--- src/rtl/udp_checksum_gen.sv ---
// udp_checksum_gen
// Transmit-side UDP checksum generator. Accumulates a packet of 16-bit
// big-endian words into a 32-bit sum. It then folds the carries back in
// twice and presents the ones'-complement result with a valid/ready handshake.
// INIT_SUM lets a precomputed pseudo-header partial sum be folded into the
// first word of every packet.

module udp_checksum_gen #(
    parameter logic [15:0] INIT_SUM = 16'h0000
) (
    input  logic        i_clk,
    input  logic        i_rst,
    input  logic [15:0] i_word,
    input  logic        i_valid,
    input  logic        i_last,
    input  logic        i_odd,
    output logic        o_ready,
    output logic [15:0] o_checksum,
    output logic        o_checksum_valid,
    input  logic        i_checksum_ready,
    output logic [15:0] o_word_count
);

    typedef enum logic [2:0] {
        IDLE,
        ACCUM,
        FOLD1,
        FOLD2,
        OUT
    } state_t;

    state_t      state;
    state_t      state_next;

    logic [31:0] sum;
    logic        word_xfer;
    logic        csum_xfer;
    logic [15:0] word_eff;
    logic [16:0] fold1_sum;
    logic [15:0] fold2_f;
    logic [15:0] fold2_c;

    // The word-side handshake depends only on state, so o_ready never
    // combinationally follows i_valid.
    assign o_ready   = (state == IDLE) || (state == ACCUM);
    assign word_xfer = i_valid && o_ready;
    assign csum_xfer = o_checksum_valid && i_checksum_ready;

    // On an odd-length final word, only the high byte is payload.
    // The low byte is zero padding.
    assign word_eff  = (i_odd && i_last) ? {i_word[15:8], 8'h00} : i_word;

    // First fold: the 32-bit sum becomes at most 17 bits. Second fold: the
    // remaining carry goes back in. After the first fold, sum[15:0] is at most
    // 16'hFFFE whenever sum[16] is set, so the second fold cannot carry out.
    assign fold1_sum = {1'b0, sum[15:0]} + {1'b0, sum[31:16]};
    assign fold2_f   = sum[15:0] + {15'h0000, sum[16]};
    assign fold2_c   = ~fold2_f;

    // State register; reset drops any packet in progress back to IDLE.
    always_ff @(posedge i_clk or posedge i_rst) begin
        if (i_rst) begin
            state <= IDLE;
        end else begin
            state <= state_next;
        end
    end

    // Next-state logic: accept words until the last one, run two fold cycles,
    // then wait for the downstream to take the checksum.
    always_comb begin
        state_next = state;
        case (state)
            IDLE: begin
                if (word_xfer) begin
                    state_next = i_last ? FOLD1 : ACCUM;
                end
            end
            ACCUM: begin
                if (word_xfer && i_last) begin
                    state_next = FOLD1;
                end
            end
            FOLD1: begin
                state_next = FOLD2;
            end
            FOLD2: begin
                state_next = OUT;
            end
            OUT: begin
                if (csum_xfer) begin
                    state_next = IDLE;
                end
            end
            default: begin
                state_next = IDLE;
            end
        endcase
    end

    // The accumulator loads the seed with the first word, adds later words,
    // is folded down in FOLD1 and is cleared once the checksum has been taken.
    always_ff @(posedge i_clk or posedge i_rst) begin
        if (i_rst) begin
            sum <= 32'h0000_0000;
        end else begin
            case (state)
                IDLE: begin
                    if (word_xfer) begin
                        sum <= {16'h0000, INIT_SUM} + {16'h0000, word_eff};
                    end
                end
                ACCUM: begin
                    if (word_xfer) begin
                        sum <= sum + {16'h0000, word_eff};
                    end
                end
                FOLD1: begin
                    sum <= {15'h0000, fold1_sum};
                end
                OUT: begin
                    if (csum_xfer) begin
                        sum <= 32'h0000_0000;
                    end
                end
                default: begin
                    sum <= sum;
                end
            endcase
        end
    end

    // The word counter restarts at 1 on a packet's first word and saturates.
    // It keeps the last packet's count until the next packet begins.
    always_ff @(posedge i_clk or posedge i_rst) begin
        if (i_rst) begin
            o_word_count <= 16'h0000;
        end else if (word_xfer) begin
            if (state == IDLE) begin
                o_word_count <= 16'h0001;
            end else if (o_word_count != 16'hFFFF) begin
                o_word_count <= o_word_count + 16'h0001;
            end
        end
    end

    // A zero complement is sent as 16'hFFFF, because zero on the wire means
    // "no checksum". The value stays on o_checksum after the handshake.
    always_ff @(posedge i_clk or posedge i_rst) begin
        if (i_rst) begin
            o_checksum       <= 16'h0000;
            o_checksum_valid <= 1'b0;
        end else if (state == FOLD2) begin
            o_checksum       <= (fold2_c == 16'h0000) ? 16'hFFFF : fold2_c;
            o_checksum_valid <= 1'b1;
        end else if ((state == OUT) && csum_xfer) begin
            o_checksum_valid <= 1'b0;
        end
    end

endmodule

--- config.mk ---
export PLATFORM = ihp-sg13g2
export DESIGN_NAME = udp_checksum_gen
export DESIGN_NICKNAME = d
export VERILOG_FILES = /design/src/rtl/udp_checksum_gen.sv
export SDC_FILE = /design/constraint.sdc
export NUM_CORES = 1
export LEC_CHECK = 0
export ABC_AREA = 1
export BUFFER_PORTS_ARGS = -buffer_cell sg13g2_buf_2
export CORE_UTILIZATION = 50
export DETAILED_ROUTE_END_ITERATION = 6
export GPL_ROUTABILITY_DRIVEN = 0
export PLACE_DENSITY = 0.72
export SYNTH_ARGS = -nofsm -noshare
export SYNTH_HDL_FRONTEND = slang
export SYNTH_SLANG_ARGS = --single-unit
--- constraint.sdc ---
create_clock -name i_clk -period 3.55 [get_ports i_clk]
set_input_delay 0.1775 -clock i_clk [delete_from_list [all_inputs] [get_ports i_clk]]
set_output_delay 0.1775 -clock i_clk [all_outputs]
set_load 0.05 [all_outputs]
=== Yosys cells after proc, flatten, opt, wreduce, memory -nomap -nowiden ===
Cells that the tools add are included.

* Input bits: 22
* Output and inout bits: 34
* Word-level logic and storage cells: 48
* Register bits after elaboration: 68

* Bitwise gates (word level): 1
* Reduce and logical (&&, ||, !) cells: 14
* Add/subtract/negate cells: 4
* Multiplexer cells: 15
* Equal/unequal tests: 9

{| class="wikitable"
|+ Operators by type and width
! operator !! number
|-
| $pmux W32 S4 || 1
|-
| $mux W32 || 3
|-
| $mux W16 || 3
|-
| $add A32 B16 Y32 || 1
|-
| $add A16 B16 Y17 || 1
|-
| $add A16 B1 Y16 || 1
|-
| $add A16 B1 Y16 const B || 1
|-
| $logic_not A16 Y1 || 1
|-
| $ne A16 B16 Y1 const B || 1
|-
| $not A16 Y16 || 1
|-
| $pmux W3 S5 || 1
|-
| $mux W3 || 3
|-
| $mux W8 || 1
|-
| $eq A3 B2 Y1 const B || 2
|-
| $ne A2 B2 Y1 const B || 3
|-
| $logic_and A1 B1 Y1 || 5
|-
| $reduce_and A4 Y1 || 1
|-
| $reduce_bool A2 Y1 || 2
|-
| $reduce_bool A4 Y1 || 1
|-
| $eq A3 B1 Y1 const B || 1
|-
| $eq A3 B3 Y1 const B || 1
|-
| $logic_not A3 Y1 || 1
|-
| $reduce_and A3 Y1 || 1
|-
| $mux W1 || 2
|-
| 4 further kinds || 4
|}

=== Depth between registers and ports, before layout ===
Gate-level depths: netlist of the first run.

* Word-level depth: 6
* Mapped depth: 28

=== Worst setup path after synthesis of the first run ===
Ideal clock, no wire load.

* Path kind: flip-flop to flip-flop
* From: reg o_word_count[0]
* To: reg o_word_count[0]
* Stages on the path, launching flop included: 29
* Setup slack: 1.275 ns
* Clock period less this slack: 2.275 ns
* Required time: 3.418 ns
* Path buffers: 1
* Arrival: 2.142 ns
* Cells stage by stage: dfrbpq_1 > nand2_1 > nor2_2 > inv_2 > nor2_2 > inv_1 > nor2_2 > and2_1 > inv_1 > nor2_1 > inv_2 > nor2_2 > inv_2 > nor2_2 > inv_1 > nor3_1 > inv_2 > nor2_1 > inv_2 > nor2_2 > inv_2 > nor2_1 > nand4_1 > nand2_2 > buf_4 > nor2_2 > inv_4 > nand2_1 > o21ai_1

* Longest elaborated chain between the ends: 3
* Elaborated cells on any way between the ends: 6
* Classes of those cells: add/sub: 1; eq/ne: 1; mux: 2; reduce/logical: 2

{| class="wikitable"
|+ RTL lines
! element !! RTL line !! RTL
|-
| start, declared || 21 || <nowiki>output logic [15:0] o_word_count</nowiki>
|-
| start signal, assigned || 142 || <nowiki>o_word_count <= o_word_count + 16'h0001;</nowiki>
|-
| $add A16 B1 Y16 / $ne A16 B16 Y1 (equally long branches) || 142, 141 ||
|-
| $mux W16 / $reduce_bool A2 Y1 (equally long branches) || -- ||
|-
| $mux W16 / $reduce_and A2 Y1 (equally long branches) || -- ||
|}

Several ways; a longest one is shown, not always the timed one. The select of a mux whose other input is x is not followed.
A chain may end at the register's enable or synchronous reset.

=== Final worst setup path of the first run ===
* From: reg sum[1]
* To: reg o_checksum[4]

* Longest elaborated chain between the ends: 4

{| class="wikitable"
|+ RTL lines
! element !! RTL line !! RTL
|-
| start, declared || 35 || <nowiki>logic [31:0] sum;</nowiki>
|-
| start signal, assigned || 110 || <nowiki>sum <= {16'h0000, INIT_SUM} + {16'h0000, word_eff};</nowiki>
|-
| start signal, assigned || 115 || <nowiki>sum <= sum + {16'h0000, word_eff};</nowiki>
|-
| start signal, assigned || 119 || <nowiki>sum <= {15'h0000, fold1_sum};</nowiki>
|-
| $add A16 B1 Y16 * || 57 || <nowiki>assign fold2_f = sum[15:0] + {15'h0000, sum[16]};</nowiki>
|-
| $not A16 Y16 * || 58 || <nowiki>assign fold2_c = ~fold2_f;</nowiki>
|-
| $logic_not A16 Y1 || 154 || <nowiki>o_checksum <= (fold2_c == 16'h0000) ? 16'hFFFF : fold2_c;</nowiki>
|-
| $mux W16 * || 154 ||
|-
| end signal, assigned || 154 ||
|-
| end, declared || 18 || <nowiki>output logic [15:0] o_checksum,</nowiki>
|}

Every way passes the cells marked *; elsewhere a longest branch is shown, timed or not.

==> results of run 1 <==
-- kinds of logic after synthesis --
logic type | Yosys count
AO/OA/AOI/OAI | 140
XOR/XNOR | 27
flip-flops | 68
buffers and inverters | 149
AND/OR/NAND/NOR | 323
-- per-layer routing --
metal   global-route usage [%]  vias up  wire length, µm
Metal3                    14.6      119             8080
Metal5                       0        -                0
Metal1                       -     2511                -
Metal4                       0        0              748
Metal2                    21.8     2093             8980
-- how the worst max path moves through the flow --
stage	to	slack, ns
2_1_floorplan	o_word_count[0]	1.28
3_3_place_gp	sum[31]	0.98
3_5_place_dp	sum[31]	0.86
4_1_cts	o_checksum[4]	0.91
5_1_grt	o_checksum[4]	0.63
6_report	o_checksum[4]	0.93
-- worst max-delay path, delay by kind of cell (launching register included) --
kind / cells / cell delay, ns
compound gates: 2 / 0.26
xor+xnor: 1 / 0.12
buf+inv: 5 / 0.48
flops: 1 / 0.28
simple gates: 11 / 1.33
-- report_power, final --
| part | internal, µW | switching [µW] |
|---|---|---|
| Sequential | 1370 | 149 |
| Combinational | 511 | 1050 |
| Clock | 349 | 227 |
| Total | 2230 | 1420 |
-- cell usage after synthesis, drive strengths merged, types with 6 or more instances --
cell type,instances
a21oi,58
a221oi,6
a22oi,31
and2,6
buf,21
dfrbpq,68
inv,128
nand2,121
nand2b,25
nand3,44
nor2,76
nor2b,12
nor3,24
o21ai,43
xnor2,21
xor2,6
-- sequential cells by signal (all words and copies together) (netlist names) --
| signal | flops |
|---|---|
| sum | 32 |
| state | 3 |
| o_checksum | 16 |
| o_word_count | 16 |
| o_checksum_valid | 1 |
-- per-stage QoR --
stage	hold WS [ns]	util, %	setup WS (ns)
after floorplan	0.285	-	1.28
after global placement	0.284	54.7	0.977
after detailed placement	0.289	54.7	0.860
after CTS	0.0579	57.4	0.910
after global routing	0.0635	57.4	0.635
final	0.0693	57.4	0.931
-- area by class of cell --
type	instances	area (µm²)
fill	974	7230
multi-input combinational	490	4530
sequential	68	3330
inverter	128	717
timing repair buffer	83	702
clock buffer	17	392
clock inverter	12	65.3
==> results.cfg, run 1 <==
[floorplanning]
start_util_pct = 51.8
core_area_um2 = 17000
nWellTaps = 0
dieWidth_um = 168
pin_count = 56
num_rows = 34
dieArea_um2 = 28100
dieHeight_um = 168

[route]
wire_per_inst_um = 22.3
via_per_inst = 5.92
drt-pass1-iter-count = 4
drt_first_iter_violations = 303
drc_errors = 0
postRouteAntennaNets = 0
totalWireLength_um = 17800
vias = 4723

[worst_setup_path]
startpoint = sum[1]
reg2regPathDepth = 19
crit_required_ns = 3.74
cpMostUsedCell = nand2_1
crit_path_max_fanout = 8
slowest_delay_ns = 0.28
reg2reg_to = o_checksum[4]
critPathLaunchType = flip-flop
crit_type = reg -> reg
reg2reg_slack_ns = 0.93
worst_setup_path_end_kind = flip-flop
crit_chain = nand2_1 -> nor2_2 -> nand2_1 -> nor2_2 -> inv_1 -> nor3_2 -> nand2_1 -> nor2_1 -> inv_1 -> nor2_1 -> inv_1 -> nor3_1 -> nand2_1 -> xnor2_1 -> nand2_1 -> inv_1 -> a21oi_2 -> buf_1 -> a22oi_1
cp_slowest_cell = dfrbpq_1
worstPathArrival_ns = 2.81
reg2reg_from = sum[1]

[synth]
synth.avg_cell_area_um2 = 12.4
synth-xor-area-share_pct = 4.46
synth_comb_area_leader = simple AND/OR/NAND/NOR gates
ys_ff_latch = 68
ys.flop_type = dfrbpq_1
yosys.area_share.simple_pct = 31.3
syn_inst = 707
seq_area_frac_synth_pct = 37.9
synth_area_um2 = 8790
synth_top_area_cell = dfrbpq_1
synthTopCellsByArea = dfrbpq_1 38%, nand2_1 8.8%, inv_1 7.4%
synth_compound_area_share_pct = 15.8
synth_top_area_share_pct = 37.9
synthDistinctLibCells = 32
synth.area.mux_share_pct = 0
ys_warn_count = 1
synth_nets = 729

[min_path]
worstHoldPathType = in -> reg
hold_end = state[1]
min_path_cells = 3
min_from = i_last

[final_layout]
diodes = 0
final_cell_mix = 131 x inv_1, 106 x nand2_1, 68 x dfrbpq_1, 65 x nor2_1, 55 x buf_2
drive_above_1_share_pct = 14.7
nets = 810
layout_commonest_cell = inv_1
instances_no_fill = 798
syn_to_final_growth_pct = 10.8
finalInstanceArea_um2 = 9730

[place]
port_buffers = 55
place_hpwl_um = 14300
placed_cell_area_um2 = 9280
placed_cells = 769

[grt]
gr-usage-all-layers_pct = 8.92
grt_pass1_vias = 4716
overflow = 0
antenna_found_initial = 0
grt_max_degree = 17
grt_pass1_wl_um = 29300

[sta]
fanout_violations = 1
slew_viol_final = 0
skew_ns = 0.00597
final.setup.tns_ns = 0
period_share_pct = 73.8
worstMarginPinSlew_ns = 0.316
slew_headroom_pct = 87.4
rsz0062_at_grt = false
timing.final.hold_violations = 0
fmax_mhz = 382
period_minus_slack_ns = 2.62
setup_viol = 0

[power]
total_power_uw = 3650
ir_worst_vdd_uv = 7430
power_density_nw_per_um2 = 375
leakagePower_uw = 0.494

[clock_network]
postCtsHoldBufs = 0
clockBufferDepth = 2
insertion_delay_ns = 0.33
post-cts-setup-buffers = 0
cts-root-buf = buf_4
cts_sinks = 68
htree_levels = 4
cts.repair.resized = 0
cts_tree = built
clkTransAtPathRegs_ns = 0.03
cts_made_buffers = 17

[job]
cap_violations = 0

[outcome]
violations = max-fanout violations
outcome = complete, but fails checks
No activity file was read; power rests on OpenSTA's default activity.
==> run 2: changes to the inputs <==
--- a/config.mk
+++ b/config.mk
@@ -5,12 +5,12 @@
 export SDC_FILE = /design/constraint.sdc
 export NUM_CORES = 1
 export LEC_CHECK = 0
-export ABC_AREA = 1
+export ABC_AREA = 0
 export BUFFER_PORTS_ARGS = -buffer_cell sg13g2_buf_2
 export CORE_UTILIZATION = 50
 export DETAILED_ROUTE_END_ITERATION = 6
 export GPL_ROUTABILITY_DRIVEN = 0
-export PLACE_DENSITY = 0.72
+export PLACE_DENSITY = 0.74
 export SYNTH_ARGS = -nofsm -noshare
 export SYNTH_HDL_FRONTEND = slang
 export SYNTH_SLANG_ARGS = --single-unit
==> constraint.sdc (replaced) <==
create_clock -name i_clk -period 2.2 [get_ports i_clk]
set_input_delay 0.11 -clock i_clk [delete_from_list [all_inputs] [get_ports i_clk]]
set_output_delay 0.11 -clock i_clk [all_outputs]
set_load 0.05 [all_outputs]
==> run 2 against run 1 <==
Design area rose by 21%. Critical endpoint is now sum[15]. The run still ends with max-fanout violations unresolved. Wire length is 33% higher. Clock-buffer cell count is the same. Highest routed layer is now Metal5. Clock skew about the same.
==> results.cfg, run 2 <==
[sta]
timing.final.hold_violations = 0
period_minus_slack_ns = 2.17
final.setup.tns_ns = 0
slew_viol_final = 0
slew_headroom_pct = 87.2
setup_viol = 0
rsz0062_at_grt = true
fanout_violations = 1
worstMarginPinSlew_ns = 0.320
skew_ns = 0.00555
worst_slack_ns = 0.0253
fmax_mhz = 460
period_share_pct = 98.9

[worst_setup_path]
startpoint = sum[1]
critPathLaunchType = flip-flop
crit_required_ns = 2.36
worst_setup_path_end_kind = flip-flop
slowest_delay_ns = 0.23
endpoint = sum[15]
reg2reg_from = sum[1]
path_buf_inv = 2
path_delay_family = compound AO/OA/AOI/OAI gates
reg2regPathDepth = 13
reg2reg_to = sum[15]
reg2reg_slack_ns = 0.03
cp_slowest_cell = nor3_1
crit_type = reg -> reg
worstPathArrival_ns = 2.33
crit_chain = a22oi_1 -> o21ai_1 -> nand3_1 -> buf_4 -> buf_1 -> nand4_1 -> a22oi_1 -> a221oi_1 -> nor3_1 -> a21oi_1 -> o21ai_1 -> mux2_1 -> nor4_2
crit_path_max_fanout = 5
cp_num_cells = 13

[final_layout]
instances_no_fill = 901
multi_input_area_um2 = 5880
syn_to_final_growth_pct = 16.7
diodes = 0
largest_reg_flops = 32
n_fill_cell = 1080
drive_above_1_share_pct = 13.5
area.sequential_um2 = 3350
final_cell_mix = 94 x buf_1, 82 x o21ai_1, 72 x inv_1, 71 x nand2_1, 70 x buf_2
layout_commonest_cell = buf_1
largest-register = sum
nets = 913
largest_registers = sum: 32 flops, o_checksum: 16 flops, o_word_count: 16 flops

[synth]
synth.avg_cell_area_um2 = 13.0
syn_inst = 773
synth_area_um2 = 10100
synth_commonest_cells = 82 x o21ai_1, 74 x nand2_1, 68 x dfrbpq_1
synthTopCellsByArea = dfrbpq_1 33%, o21ai_1 7.4%, nand2_1 5.3%
ys.flop_type = dfrbpq_1
seq_area_frac_synth_pct = 33.1
synth_top_area_share_pct = 33.1
synth_most_common_cell = o21ai_1
ys_ff_latch = 68
synth_top_area_cell = dfrbpq_1
synth_nets = 795
ys_warn_count = 1
synthDistinctLibCells = 35

[route]
totalWireLength_um = 23600
via_per_inst = 6.74
drc_errors = 0
postRouteAntennaNets = 0
drt-pass1-iter-count = 5
wire_per_inst_um = 26.2
drt_first_iter_violations = 573
vias = 6075

[floorplanning]
core_area_um2 = 19800
nWellTaps = 0
pin_count = 56
dieArea_um2 = 31300
dieHeight_um = 177
start_util_pct = 50.9
num_rows = 37
dieWidth_um = 177

[clock_network]
insertion_delay_ns = 0.29
htree_levels = 4
cts_tree = built
cts-root-buf = buf_8
cts_sinks = 68
clkTransAtPathRegs_ns = 0.03
postCtsHoldBufs = 0
clockBufferDepth = 2
cts_made_buffers = 17

[job]
cap_violations = 0

[min_path]
worstHoldPathType = in -> reg

[grt]
grt_max_degree = 17
gr-usage-all-layers_pct = 10.0
grt_pass1_wl_um = 36600
overflow = 0
antenna_found_initial = 0
grt_pass1_vias = 5589

[place]
placed_cells = 843
place_hpwl_um = 18000
port_buffers = 55
pre_cts_ws_ns = -0.0900

[outcome]
outcome = complete, but fails checks
violations = max-fanout violations

[power]
power_density_nw_per_um2 = 599
leakagePower_uw = 0.571
ir_worst_vdd_uv = 12000
[run 2: cell types whose count changed in the layout (fill, tap and decap cells not counted), sizes merged, moves of 12 or more]
cell    change
a21o       +26
and2       +13
buf        +85
inv        -68
nand2      -46
nand2b     -20
nand4      +12
nor2       -21
o21ai      +39
xnor2      +16
[run 2: what timing repair did]
action                                  CTS  global route
pin swaps                                 5            28
gates resized for setup                   2            32
endpoints found under the setup margin   13            46
setup buffers                             7            23
endpoints found under the hold margin     0             0
[run 2: layout make-up]
cell class | count | area share [%]
Clock inverter | 12 | 0.555
Sequential cell | 68 | 28.5
Multi-Input combinational cell | 576 | 50.0
Inverter | 60 | 2.78
Timing Repair Buffer | 168 | 11.9
Clock buffer | 17 | 6.37
[run 2: per-layer routing]
metal | up-vias | part of all wire, % | routed length (µm) | GRT usage, %
Metal5 | - | 0.055 | 13 | 0
Metal3 | 312 | 40 | 9410 | 14.0
Metal2 | 2771 | 52 | 12200 | 26.8
Metal4 | 8 | 8.3 | 1950 | 0.997
Metal1 | 2984 | - | - | -
[run 2: per-stage QoR]
step | total power, µW | util (%) | instance area, µm² | hold slack [ns]
after floorplan | 4500 | - | 10100 | 0.226
after global placement | 5170 | 53.4 | 10600 | 0.278
after detailed placement | 5270 | 53.4 | 10600 | 0.283
after CTS | 6890 | 57.8 | 11500 | 0.0273
after global routing | 7430 | 59.4 | 11800 | 0.0451
final | 7040 | 59.4 | 11800 | 0.0483
[run 2: worst min path at each step]
stage | end | start | cells past startpoint | slack (ns)
final | state[1] | i_valid | 3 | 0.05
after global routing | state[1] | i_valid | 3 | 0.05
after CTS | state[1] | i_valid | 3 | 0.03
after detailed placement | o_checksum[14] | o_checksum[14] | 2 | 0.28
after global placement | o_checksum[14] | o_checksum[14] | 2 | 0.28
after floorplan | state[1] | i_last | 2 | 0.23
[run 2: kinds of logic after synthesis]
| family | share of synthesized area, % |
|---|---|
| buffers and inverters | 9.49 |
| AND/OR/NAND/NOR | 25.9 |
| multiplexers | 1.44 |
| XOR/XNOR | 7.20 |
| AO/OA/AOI/OAI | 22.9 |
| flip-flops | 33.1 |
[run 2: where the power goes]
part,total (µW),internal [µW],switching [µW]
Combinational,3030,1060,1970
Sequential,2430,2190,240
Clock,1580,1100,475
Total,7040,4350,2690
[run 2: tightest hold or removal path, delay by kind of cell]
| family | cells | cell delay [ns] |
|---|---|---|
| AOI/OAI and AO/OA | 1 | 0.06 |
| buffers and inverters | 1 | 0.08 |
| and+or+nand+nor | 1 | 0.05 |
==> run 3: changes to the inputs <==
--- a/config.mk
+++ b/config.mk
@@ -9,8 +9,7 @@
 export BUFFER_PORTS_ARGS = -buffer_cell sg13g2_buf_2
 export CORE_UTILIZATION = 50
 export DETAILED_ROUTE_END_ITERATION = 6
-export GPL_ROUTABILITY_DRIVEN = 0
-export PLACE_DENSITY = 0.74
+export PLACE_DENSITY = 0.7
 export SYNTH_ARGS = -nofsm -noshare
 export SYNTH_HDL_FRONTEND = slang
 export SYNTH_SLANG_ARGS = --single-unit
==> run 3 against run 2 <==
Sequential power rose by 2%. The flow still finishes with violations (max-fanout violations). Hold slack got worse by 0.016 ns. Maximum frequency rose by 3.9%. Flip-flop and latch count did not move. Final cell count is 1.3% lower. Non-clock buffer count is 12 lower. Clock-buffer cell count unchanged. Power decreased by 2.2%. Design area down 1.3%. Global-route usage decreased by 0.32 points. Die area unchanged.
==> results.cfg, run 3 (synthesis results as in run 2) <==
[power]
p_int_uw = 4290
p_sw_uw = 2600
clockPowerShare_pct = 22.6
ir_worst_vdd_uv = 31500
leakagePower_uw = 0.573
switching_share_pct = 37.7
combPwrFrac_pct = 41.5
total_power_uw = 6890
power_density_nw_per_um2 = 593
pwr-share-seq_pct = 35.8

[final_layout]
largest_registers = sum: 32 flops, o_checksum: 16 flops, o_word_count: 16 flops
drive_above_1_share_pct = 12.7
layout_commonest_cell = buf_1
syn_to_final_growth_pct = 15.1
nets = 901
largest_reg_flops = 32
finalInstanceArea_um2 = 11600
final_cell_mix = 92 x buf_1, 82 x o21ai_1, 73 x nand2_1, 71 x inv_1, 62 x buf_2
largest-register = sum
diodes = 0
instances_no_fill = 889

[route]
drt_first_iter_violations = 429
via_per_inst = 6.69
postRouteAntennaNets = 0
drt-pass1-iter-count = 5
vias = 5951
drc_errors = 0
wire_per_inst_um = 25.5
totalWireLength_um = 22700

[place]
place_hpwl_um = 17300
placed_cell_area_um2 = 10500
port_buffers = 55
pre_cts_ws_ns = -0.0139
placed_cells = 837
gp_congestion = 0.506

[floorplanning]
num_rows = 37
dieHeight_um = 177
dieArea_um2 = 31300
nWellTaps = 0
core_area_um2 = 19800
start_util_pct = 50.9
pin_count = 56
dieWidth_um = 177

[sta]
worstMarginPinSlew_ns = 0.332
slew_viol_final = 0
slew_headroom_pct = 86.8
setup_viol = 0
skew_ns = 0.0106
fanout_violations = 1
timing.final.hold_violations = 0
worst_slack_ns = 0.107
fmax_mhz = 478
period_share_pct = 95.2
period_minus_slack_ns = 2.09

[clock_network]
clkTransAtPathRegs_ns = 0.03
postCtsHoldBufs = 0
cts_tree = built
htree_levels = 4
cts-root-buf = buf_8
cts_made_buffers = 17
cts_sinks = 68
insertion_delay_ns = 0.30
clockBufferDepth = 2

[worst_setup_path]
worstPathArrival_ns = 2.24
crit_path_max_fanout = 5
crit_required_ns = 2.35
reg2reg_slack_ns = 0.11
critPathLaunchType = flip-flop
worst_setup_path_end_kind = flip-flop
crit_type = reg -> reg

[outcome]
outcome = complete, but fails checks
violations = max-fanout violations

[grt]
overflow = 0
grt_util_metal2_pct = 25.2
grt_pass1_wl_um = 35600
antenna_found_initial = 0
grt_busiest_layer = Metal2
grt_max_degree = 17
grt_pass1_vias = 5547
grtUsagemetal3_pct = 14.6
grtUsagemetal4_pct = 0.217
gr-usage-all-layers_pct = 9.72

[job]
cap_violations = 0

[min_path]
worstHoldPathType = in -> reg
[run 3: worst max-delay path: stages (launching register included)]
cell	delay, ns
dfrbpq_2	0.22
a22oi_1	0.12
o21ai_1	0.10
nand3_1	0.12
buf_1	0.10
nand4_1	0.18
a21oi_1	0.12
a221oi_1	0.14
o21ai_1	0.15
nand4_1	0.16
o21ai_1	0.20
mux2_1	0.20
nor4_1	0.13
[run 3: area by class of cell]
cell class	instances	area, µm²
clock inverters	12	65.3
repair buffers	156	1260
fillers	1115	8200
inverters	60	328
flip-flops and latches	68	3350
clock buffers	17	749
multi-input cells	576	5850
[run 3: power groups by stage]
stage	clock network [µW]	registers [µW]	logic [µW]
after floorplan	0	2590	1920
after global placement	0	2450	2700
after detailed placement	0	2460	2760
after CTS	1580	2450	2790
after global routing	1640	2520	3120
final	1560	2470	2860
[run 3: metrics by stage]
stage	TNS, ns	utilization, %	hold WS (ns)
floorplan	0	-	0.226
global placement	0	53.1	0.278
detailed placement	-0.0298	53.1	0.289
CTS	0	57.3	0.0249
global route	-0.107	58.6	0.0213
finish	0	58.6	0.0323
[run 3: final timing paths]
| check | start | endpoint | cells past startpoint |
|---|---|---|---|
| max | sum[16] | sum[15] | 12 |
| min | i_word[12] | sum[12] | 3 |
| max reg2reg | sum[16] | sum[15] | 12 |
| min reg2reg | o_checksum[14] | o_checksum[14] | 2 |
| max in group asynchronous | i_rst | sum[23] | 4 |
| min in group asynchronous | i_rst | sum[10] | 2 |
[run 3: repair_timing]
item                                    in CTS  in global routing
pin swaps                                    2                 23
setup buffers                                2                 22
endpoints found under the setup margin      10                 41
gates resized for setup                      0                 29
endpoints found under the hold margin        0                  0
[run 3: per-layer routing]
layer / wire, µm / vias to the layer above / share of wire, %
Metal3: 9610 / 241 / 42
Metal4: 1260 / 2 / 5.5
Metal5: 3 / - / 0.013
Metal2: 11800 / 2739 / 52
Metal1: - / 2969 / -
